==> src/rtl/vga_sync_decoder.sv <==
`default_nettype none
// ----------------------------------------------------------------------------
// vga_sync_decoder: recovers x/y/de/pixel from an active-low HS/VS/RGB stream
// and measures line/frame lengths to report lock.     Revision: 1.0
// ----------------------------------------------------------------------------
module vga_sync_decoder #(
  parameter int H_SYNC      = 96,
  parameter int H_BP        = 48,
  parameter int H_ACTIVE    = 640,
  parameter int H_TOTAL     = 800,
  parameter int V_SYNC      = 2,
  parameter int V_BP        = 33,
  parameter int V_ACTIVE    = 480,
  parameter int V_TOTAL     = 525,
  parameter int LOCK_FRAMES = 2
) (
  input  logic        clk,
  input  logic        RSTN,
  input  logic        HS,
  input  logic        VS,
  input  logic [11:0] Din,
  output logic [9:0]  x,
  output logic [9:0]  y,
  output logic        de,
  output logic [11:0] dout,
  output logic        frame_start,
  output logic        locked,
  output logic        sync_err,
  output logic [9:0]  line_len
);

  typedef enum logic [1:0] {
    SEARCH = 2'd0,
    TRACK  = 2'd1,
    LOCKED = 2'd2
  } state_t;

  localparam int          GW        = (LOCK_FRAMES < 2) ? 1 : $clog2(LOCK_FRAMES + 1);
  localparam logic [9:0]  CNT_MAX   = 10'h3FF;
  localparam logic [9:0]  H_TOT     = 10'(H_TOTAL);
  localparam logic [9:0]  V_TOT     = 10'(V_TOTAL);
  localparam logic [9:0]  HX0       = 10'(H_SYNC + H_BP);
  localparam logic [9:0]  HX1       = 10'(H_SYNC + H_BP + H_ACTIVE - 1);
  localparam logic [9:0]  VY0       = 10'(V_SYNC + V_BP);
  localparam logic [9:0]  VY1       = 10'(V_SYNC + V_BP + V_ACTIVE - 1);
  localparam logic [GW-1:0] GOOD_LOCK = GW'(LOCK_FRAMES);

  state_t          state_q, state_d;
  logic            hs_q, hs_d, vs_q, vs_d, vpend_q, vpend_d;
  logic [9:0]      hcnt_q, hcnt_d, vcnt_q, vcnt_d, line_len_q, line_len_d;
  logic [9:0]      x_q, x_d, y_q, y_d;
  logic [11:0]     dout_q, dout_d;
  logic            de_q, de_d, frame_start_q, frame_start_d;
  logic            locked_q, locked_d, sync_err_q, sync_err_d;
  logic            lines_ok_q, lines_ok_d;
  logic [GW-1:0]   good_q, good_d, good_inc;
  logic            hfall, vfall, frame, line_good, frame_good, in_win;
  logic [9:0]      hcnt_inc, vcnt_inc;

  // hcnt_d/vcnt_d are the counter values of the current sample cycle
  always_comb begin
    hs_d       = HS;
    vs_d       = VS;
    hfall      = hs_q & ~HS;
    vfall      = vs_q & ~VS;
    frame      = hfall & (vpend_q | vfall);
    hcnt_inc   = (hcnt_q == CNT_MAX) ? CNT_MAX : hcnt_q + 10'd1;
    vcnt_inc   = (vcnt_q == CNT_MAX) ? CNT_MAX : vcnt_q + 10'd1;
    line_good  = (hcnt_inc == H_TOT);
    frame_good = (vcnt_inc == V_TOT);
    hcnt_d     = hfall ? 10'd0 : hcnt_inc;
    vcnt_d     = vcnt_q;
    if (frame) begin
      vcnt_d = 10'd0;
    end else if (hfall) begin
      vcnt_d = vcnt_inc;
    end
    vpend_d       = hfall ? 1'b0 : (vpend_q | vfall);
    line_len_d    = hfall ? hcnt_inc : line_len_q;
    frame_start_d = frame;
    in_win = (hcnt_d >= HX0) && (hcnt_d <= HX1) && (vcnt_d >= VY0) && (vcnt_d <= VY1);
    de_d   = in_win & locked_q;
    x_d    = x_q;
    y_d    = y_q;
    dout_d = dout_q;
    if (in_win) begin
      x_d    = hcnt_d - HX0;
      y_d    = vcnt_d - VY0;
      dout_d = Din;
    end
  end

  always_comb begin
    state_d    = state_q;
    good_d     = good_q;
    lines_ok_d = lines_ok_q;
    locked_d   = 1'b0;
    sync_err_d = 1'b0;
    good_inc   = good_q + 1'b1;
    case (state_q)
      SEARCH: begin
        if (frame) begin
          state_d    = TRACK;
          good_d     = '0;
          lines_ok_d = 1'b1;
        end
      end
      TRACK: begin
        if (hfall && !line_good) lines_ok_d = 1'b0;
        if (frame) begin
          lines_ok_d = 1'b1;
          if (frame_good && lines_ok_q && line_good) begin
            good_d = good_inc;
            if (good_inc == GOOD_LOCK) state_d = LOCKED;
          end else begin
            good_d = '0;
          end
        end
      end
      LOCKED: begin
        locked_d = 1'b1;
        if ((hfall && !line_good) || (frame && !frame_good) ||
            (hcnt_d == H_TOT) || (vcnt_d == V_TOT)) begin
          state_d    = SEARCH;
          locked_d   = 1'b0;
          sync_err_d = 1'b1;
          good_d     = '0;
        end
      end
      default: state_d = SEARCH;
    endcase
  end

  always_ff @(posedge clk) begin
    if (!RSTN) begin
      state_q       <= SEARCH;
      hs_q          <= 1'b0;
      vs_q          <= 1'b0;
      vpend_q       <= 1'b0;
      hcnt_q        <= '0;
      vcnt_q        <= '0;
      line_len_q    <= '0;
      x_q           <= '0;
      y_q           <= '0;
      dout_q        <= '0;
      de_q          <= 1'b0;
      frame_start_q <= 1'b0;
      locked_q      <= 1'b0;
      sync_err_q    <= 1'b0;
      lines_ok_q    <= 1'b0;
      good_q        <= '0;
    end else begin
      state_q       <= state_d;
      hs_q          <= hs_d;
      vs_q          <= vs_d;
      vpend_q       <= vpend_d;
      hcnt_q        <= hcnt_d;
      vcnt_q        <= vcnt_d;
      line_len_q    <= line_len_d;
      x_q           <= x_d;
      y_q           <= y_d;
      dout_q        <= dout_d;
      de_q          <= de_d;
      frame_start_q <= frame_start_d;
      locked_q      <= locked_d;
      sync_err_q    <= sync_err_d;
      lines_ok_q    <= lines_ok_d;
      good_q        <= good_d;
    end
  end

  assign x           = x_q;
  assign y           = y_q;
  assign de          = de_q;
  assign dout        = dout_q;
  assign frame_start = frame_start_q;
  assign locked      = locked_q;
  assign sync_err    = sync_err_q;
  assign line_len    = line_len_q;

endmodule
`default_nettype wire

==> config.mk <==
export PLATFORM = ihp-sg13g2
export DESIGN_NAME = vga_sync_decoder
export DESIGN_NICKNAME = d
export VERILOG_FILES = /design/src/rtl/vga_sync_decoder.sv
export SDC_FILE = /design/constraint.sdc
export NUM_CORES = 1
export LEC_CHECK = 0
export CAP_MARGIN = 0
export CORE_MARGIN = 25
export CORE_UTILIZATION = 58
export DETAILED_ROUTE_END_ITERATION = 12
export DONT_BUFFER_PORTS = 1
export PLACE_DENSITY = 0.75
export SLEW_MARGIN = 20
export SYNTH_ARGS = -nofsm -noshare
export SYNTH_HDL_FRONTEND = slang
export SYNTH_SLANG_ARGS = --single-unit
export TNS_END_PERCENT = 30
==> constraint.sdc <==
create_clock -name clk -period 4.7 [get_ports clk]
set_clock_uncertainty 0.1 [all_clocks]
set_input_delay 0 -clock clk [delete_from_list [all_inputs] [get_ports clk]]
set_output_delay 0 -clock clk [all_outputs]
set_load 0.02 [all_outputs]
==> results of run 1 <==
## through the flow
stage	util	setup WS [ns]	instance area (um^2)	hold WS (ns)
6_report	0.708	1.88	8200	0.0369
5_1_grt	0.708	1.63	8200	0.00927
2_1_floorplan	-	2.84	7580	-0.0135
3_5_place_dp	0.647	1.95	7500	-0.00887
3_3_place_gp	0.647	2.08	7500	-0.0104
4_1_cts	0.707	1.92	8180	0.0173
## final timing paths
| check | start | endpoint | slack [ns] | cells after the start |
|---|---|---|---|---|
| worst max-delay path | vcnt_q[2] | dout[0] | 1.88 | 11 |
| worst min-delay path | RSTN | vs_q | 0.04 | 2 |
| worst max register to register | vcnt_q[2] | dout[0] | 1.88 | 11 |
| worst min register to register | lines_ok_q | lines_ok_q | 0.24 | 2 |
## final cells by class
| class | instances | share of cell area |
|---|---|---|
| inverter | 16 | 0.0106 |
| sequential | 74 | 0.442 |
| timing repair buffer | 46 | 0.0584 |
| clock buffer | 17 | 0.0478 |
| clock inverter | 6 | 0.00398 |
| tie | 74 | 0.0655 |
| multi-input combinational | 322 | 0.372 |
## metal layers
metal / vias to the layer above / part of all wire / track usage / wire length, um
Metal1: 1727 / - / - / -
Metal2: 1500 / 0.50 / 0.179 / 6660
Metal3: 107 / 0.46 / 0.117 / 6240
Metal4: 0 / 0.040 / 0.00489 / 542
Metal5: - / 0 / 0 / 0
## logic make-up after synthesis
family                    Yosys count
AOI/OAI and AO/OA                  92
and+or+nand+nor                   216
other                               1
xor gates and xnor gates            8
DFF                                74
buffers and inverters              43
muxes                               6
## layout by cell type (no fill, tap or decap), types with 9 or more instances in the layout
cell type	count
nand3_1	11
dfrbpq_1	74
buf_8	16
nor2b_1	13
and2_1	16
a21oi_1	53
dlygate4sd3_1	16
a221oi_1	9
nand2_1	42
buf_1	30
nand2b_1	28
nor2_1	42
o21ai_1	27
inv_1	22
tiehi	74
nor3_1	23
nand4_1	10
## report_power, final
group,switching [uW],internal [uW],total [uW]
logic,25.9,15.7,41.7
clock network,165,260,425
registers,4.17,858,862
total,195,1130,1330
## repair_timing
| action | in CTS | in global routing |
|---|---|---|
| hold buffers | 16 | 0 |
| gates resized for setup | 0 | 0 |
| endpoints found under the hold margin | 48 | 0 |
## critical path, stage by stage, from the launching register on
cell	delay, ns
dfrbpq_1	0.26
nand4_1	0.30
nor3_1	0.23
a221oi_1	0.23
or4_1	0.31
a221oi_1	0.43
buf_1	0.24
buf_1	0.15
buf_1	0.14
buf_1	0.15
nand2b_1	0.10
a21oi_1	0.06
## flip-flops by register name, indices dropped and copies added (netlist names)
name         flops
de               1
dout            12
frame_start      1
good_q           2
hcnt_q          10
hs_q             1
line_len        10
lines_ok_q       1
locked           1
state_q          2
sync_err         1
vcnt_q          10
vpend_q          1
vs_q             1
x               10
y               10
==> results_dict.tcl, run 1 <==
set metrics [dict create \
    status "finished, violations left" \
    failed_checks "max-fanout violations" \
    tritoncts "built" \
    route.vias.total 3334 \
    power.density_cell_area_nw_per_um2 162 \
    synthesis.area_per_instance_um2 16.0 \
    h_tree_levels 4 \
    cap_viol_max_count 0 \
    peak_fanout_along_the_critical_path 8 \
    synth_comb_area_leader "simple AND/OR/NAND/NOR gates" \
    synth_compound_gate_area_share 0.127 \
    setup_repair_after_global_routing_missed_its_margin "false" \
    routed_wirelength_um 13400 \
    die_wd_um 160 \
    tns_ns 0 \
    post_synth_and_or_nand_nor_area_fraction 0.274 \
    place.detailed.hpwl_um 10500 \
    worst-slew-pin-transition_ns 0.485 \
    critical_path_required_ns 4.81 \
    synth_top_area_frac 0.514 \
    dp_cells 514 \
    final-max-slew-violation-count 0 \
    ys.flop_type "dfrbpq_1" \
    final-instance-count-excl-fill 555 \
    detail_route.first_pass.iterations 4 \
    tritoncts_num_sinks 74 \
    std_cell_rows 28 \
    insertion_delay_ns 0.33 \
    grt_first_pass_wirelength_um 21700 \
    synth.cells.most_frequent "74 x dfrbpq_1, 53 x a21oi_1, 42 x nand2_1, 42 x nor2_1, 28 x nand2b_1" \
    setup.worst_path.end_class "flip-flop" \
    slew_headroom 0.807 \
    drtIter0Drc 391 \
    hold_path_class "input pin to flip-flop" \
    start_kind "flip-flop" \
    finalHoldViolations 0 \
    top_level_ports 62 \
    static-leakage-power_uw 0.248 \
    antenna_found_initial 0 \
    ys_types 31 \
    final.period_utilization 0.601 \
    achievable-frequency_mhz 354 \
    floorplan.initialDensity 0.608 \
    place_congestion 0.561 \
    post-route-min-period_ns 2.82 \
    clkSlewWorstSetupHoldPaths_ns 0.03 \
    fin_total_pwr_uw 1330 \
    via_count_normalized_by_instance_count 6.01 \
    die_h_um 160 \
    grt_remaining_overflow 0 \
    ctsRootBufferMaster "buf_4" \
    vdd_drop_max_uv 3760 \
    fanout_violations 1 \
    critical_path_arrival_ns 2.93 \
    drive_above_1_share 0.0342 \
    synth.area.mux_share 0.0154 \
    grt_start_max_net_pins 17 \
    synth_sequential_area_ratio 0.514 \
    antenna_cells 0 \
    floorplan.tapcells 0 \
    synthesis.instances 440 \
    synthXorXnorAreaFrac 0.0165 \
    port_buffers 0 \
    multiInputGateArea_um2 3050 \
    ant_nets 0 \
    final_nets 567 \
    postSynthRegisterBits 74 \
    grtUsageTotal 0.0734 \
    die-area_um2 25700 \
    route.detailed.wl_per_inst_um 24.2 \
    finalSetupViolations 0 \
    cts.repair_timing.setup_buffer_count 0 \
    register_area_um2 3630 \
    grt_pass1_vias 3394 \
    areaGrowthSynthToFinish_pct 16.3 \
    synth-warning-count 1 \
    detail_route.drc_violations 0 \
    coreArea_um2 11600 \
    synth.cell_area_um2 7050 \
    cts_made_buffers 17 \
    total_of_fill_cells_in_the_finished_design 559 \
    synth.most_common_cell "dfrbpq_1" \
    timing.setup.critical_path_class "flip-flop to flip-flop" \
    synth.top_cells.by_area "dfrbpq_1 51%, a21oi_1 6.8%, nand2_1 4.3%" \
    synth_area_leader_cell "dfrbpq_1" \
    clockBufferDepth 2 \
]
Power figures use the tool's default switching activity.
==> run 2, diff against run 1 <==
ABC_AREA = 1   (was unset)
CORE_UTILIZATION = 57   (was 58)
PLACE_DENSITY = 0.76   (was 0.75)
clock period = 2.43 ns   (was 4.7 ns; I/O delays follow)
==> run 2 against run 1 <==
Utilization decreased by 3.9 points. Critical endpoint is now dout[4]. Critical path type unchanged. The flow still finishes with violations (max-fanout violations). Largest cell class unchanged. Synthesized cell count increased by 13%. Die area increased by 6.1%. Clock power increased by 97%.
==> results_dict.tcl, run 2 <==
set metrics [dict create \
    layout_common_cells "112 x nand2_1, 74 x dfrbpq_1, 74 x tiehi, 61 x inv_1, 40 x nor2_1" \
    cts_made_buffers 17 \
    critical_path.max_stage_delay_ns 0.24 \
    final_nets 633 \
    crit_chain "nand2_2 -> nor2_2 -> nand3_1 -> nor2b_2 -> nand3_1 -> buf_1 -> nand2_2 -> nand2_2 -> nand2_2 -> nand2_2 -> nand3_1 -> nor2b_1 -> nand3_1 -> nand2_2 -> nand3_1 -> buf_1 -> buf_2 -> nand2b_2 -> nor2b_2" \
    rr_worst_depth 19 \
    final.period_utilization 0.933 \
    ctsRootBufferMaster "buf_4" \
    failed_checks "max-fanout violations" \
    grtUsageTotal 0.0674 \
    synthesis.area_per_instance_um2 15.2 \
    ant_nets 0 \
    setup_repair_after_global_routing_missed_its_margin "true" \
    insertion_delay_ns 0.33 \
    post-route-min-period_ns 2.27 \
    final_core_util 0.668 \
    critical_path_arrival_ns 2.39 \
    tritoncts "built" \
    hold_path_class "input pin to flip-flop" \
    synth.cell_area_um2 7550 \
    place.detailed.hpwl_um 9940 \
    route.detailed.wl_per_inst_um 21.4 \
    antenna_cells 0 \
    wl_metal4_um 415 \
    rr_startpoint "vcnt_q[0]" \
    synth-warning-count 1 \
    holdPathEnd "hs_q" \
    coreArea_um2 13000 \
    die-area_um2 27200 \
    drive_above_1_share 0.159 \
    clkSlewWorstSetupHoldPaths_ns 0.04 \
    register_area_um2 3630 \
    peak_fanout_along_the_critical_path 8 \
    drtIter0Drc 186 \
    route.vias.total 3273 \
    finalHoldViolations 0 \
    timing.setup.critical_path_class "flip-flop to flip-flop" \
    ys_types 30 \
    critical_path_required_ns 2.55 \
    routed_wirelength_um 13300 \
    tritoncts_num_sinks 74 \
    std_cell_rows 30 \
    synth.most_common_cell "nand2_1" \
    r2r_end "dout[4]" \
    finalSetupViolations 0 \
    clockBufferDepth 2 \
    slew_headroom 0.880 \
    count_of_buffering_cells_on_the_critical_path_with_inverters_included 3 \
    detailedPlace.worstSlack_ns 0.154 \
    die_wd_um 165 \
    hold-path-cell-count 3 \
    cpMostUsedCell "nand2_2" \
    r2r_slack_ns 0.16 \
    synth.cells.most_frequent "113 x nand2_1, 74 x dfrbpq_1, 55 x inv_1" \
    worst-slew-pin-transition_ns 0.302 \
    synth_area_leader_cell "dfrbpq_1" \
    start_kind "flip-flop" \
    place_congestion 0.493 \
    setup.worst_path.end_class "flip-flop" \
    fin_total_pwr_uw 2580 \
    floorplan.initialDensity 0.583 \
    synthesis.instances 496 \
    metal3_wirelength_um 5210 \
    grt_start_max_net_pins 33 \
    cap_viol_max_count 0 \
    grt_remaining_overflow 0 \
    top_level_ports 62 \
    detail_route.first_pass.iterations 4 \
    floorplan.tapcells 0 \
    power.density_cell_area_nw_per_um2 298 \
    mostFrequentLayoutCell "nand2_1" \
    ys.flop_type "dfrbpq_1" \
    synth_sequential_area_ratio 0.480 \
    multiInputGateArea_um2 3220 \
    status "finished, violations left" \
    static-leakage-power_uw 0.317 \
    detail_route.drc_violations 0 \
    total_of_fill_cells_in_the_finished_design 641 \
    number_of_flip_flops_in_the_largest_register 12 \
    holdCritStartpoint "RSTN" \
    synth_top_area_frac 0.480 \
    grt_pass1_vias 3187 \
    tns_ns 0 \
    port_buffers 0 \
    synth.top_cells.by_area "dfrbpq_1 48%, nand2_1 11%, nor2b_2 4.5%" \
    fin_ws_ns 0.162 \
    die_h_um 165 \
    grt_first_pass_wirelength_um 20700 \
    vdd_drop_max_uv 7000 \
    antenna_found_initial 0 \
    achievable-frequency_mhz 441 \
    metal2_length_um 7660 \
    final-max-slew-violation-count 0 \
    areaGrowthSynthToFinish_pct 14.7 \
    kind_of_cell_adding_the_most_delay_to_the_critical_path "simple AND/OR/NAND/NOR gates" \
    h_tree_levels 4 \
    worst_path_max_delay_cell "dfrbpq_1" \
    via_count_normalized_by_instance_count 5.27 \
    fanout_violations 1 \
    postSynthRegisterBits 74 \
]
[run 2: cell types whose count changed after synthesis, moves of 9 or more]
cell	before	now
inv_1	16	55
nand2_2	0	18
nand2_1	42	113
nand2b_1	28	13
a21oi_1	53	23
a221oi_1	9	0
buf_1	20	5
nor2b_2	0	27
nor3_1	23	5
nand2b_2	0	22
and2_1	16	2
[run 2: metrics by stage]
step           hold WS [ns]  cells  area, um^2
6_report             0.0111    621        8660
5_1_grt             0.00420    621        8660
4_1_cts             0.00604    612        8570
3_5_place_dp        -0.0170    571        7850
3_3_place_gp        -0.0173    571        7850
2_1_floorplan       -0.0206    569        8080
[run 2: cell type report]
class / instances / area share
repair buffers: 49 / 0.0624
clock inverters: 6 / 0.00377
inverters: 56 / 0.0358
clock buffers: 17 / 0.0453
tie cells: 74 / 0.0620
multi-input cells: 345 / 0.372
flip-flops and latches: 74 / 0.419
[run 2: worst max path at each step]
stage                    from  endpoint  slack, ns  cells past startpoint
global route        vcnt_q[0]      x[8]      -0.02                     19
detailed placement  vcnt_q[0]   dout[4]       0.15                     19
global placement    hcnt_q[0]   dout[4]       0.21                     15
finish              vcnt_q[0]   dout[4]       0.16                     19
floorplan           vcnt_q[0]   dout[0]       0.60                     18
CTS                 vcnt_q[0]   dout[4]       0.12                     19
[run 2: cell families after synthesis]
group	after synthesis	synth area share
other cells	1	0.000962
buf+inv	76	0.0930
xor+xnor	11	0.0212
flops	74	0.480
simple gates	285	0.344
compound gates	49	0.0610
[run 2: routing by layer]
| layer | track usage | up-vias | share of wire |
|---|---|---|---|
| Metal5 | 0 | - | 0 |
| Metal4 | 0.000677 | 0 | 0.031 |
| Metal3 | 0.0935 | 90 | 0.39 |
| Metal2 | 0.186 | 1421 | 0.58 |
| Metal1 | - | 1762 | - |
[run 2: tightest hold or removal path, stage by stage]
cell and delay (ns):
nand2_1 0.03, dlygate4sd3_1 0.36, inv_1 0.03
[run 2: power breakdown]
part	total (uW)	switching [uW]	internal [uW]
combinational	85.4	54.1	31.3
clock	837	333	503
sequential	1660	4.56	1660
[run 2: timing repair]
item                                   4_1_cts  5_1_grt
setup buffers                                0        3
endpoints found under the hold margin       50        0
hold buffers                                18        0
setup endpoints to repair                    0       30
gates resized for setup                      0        5
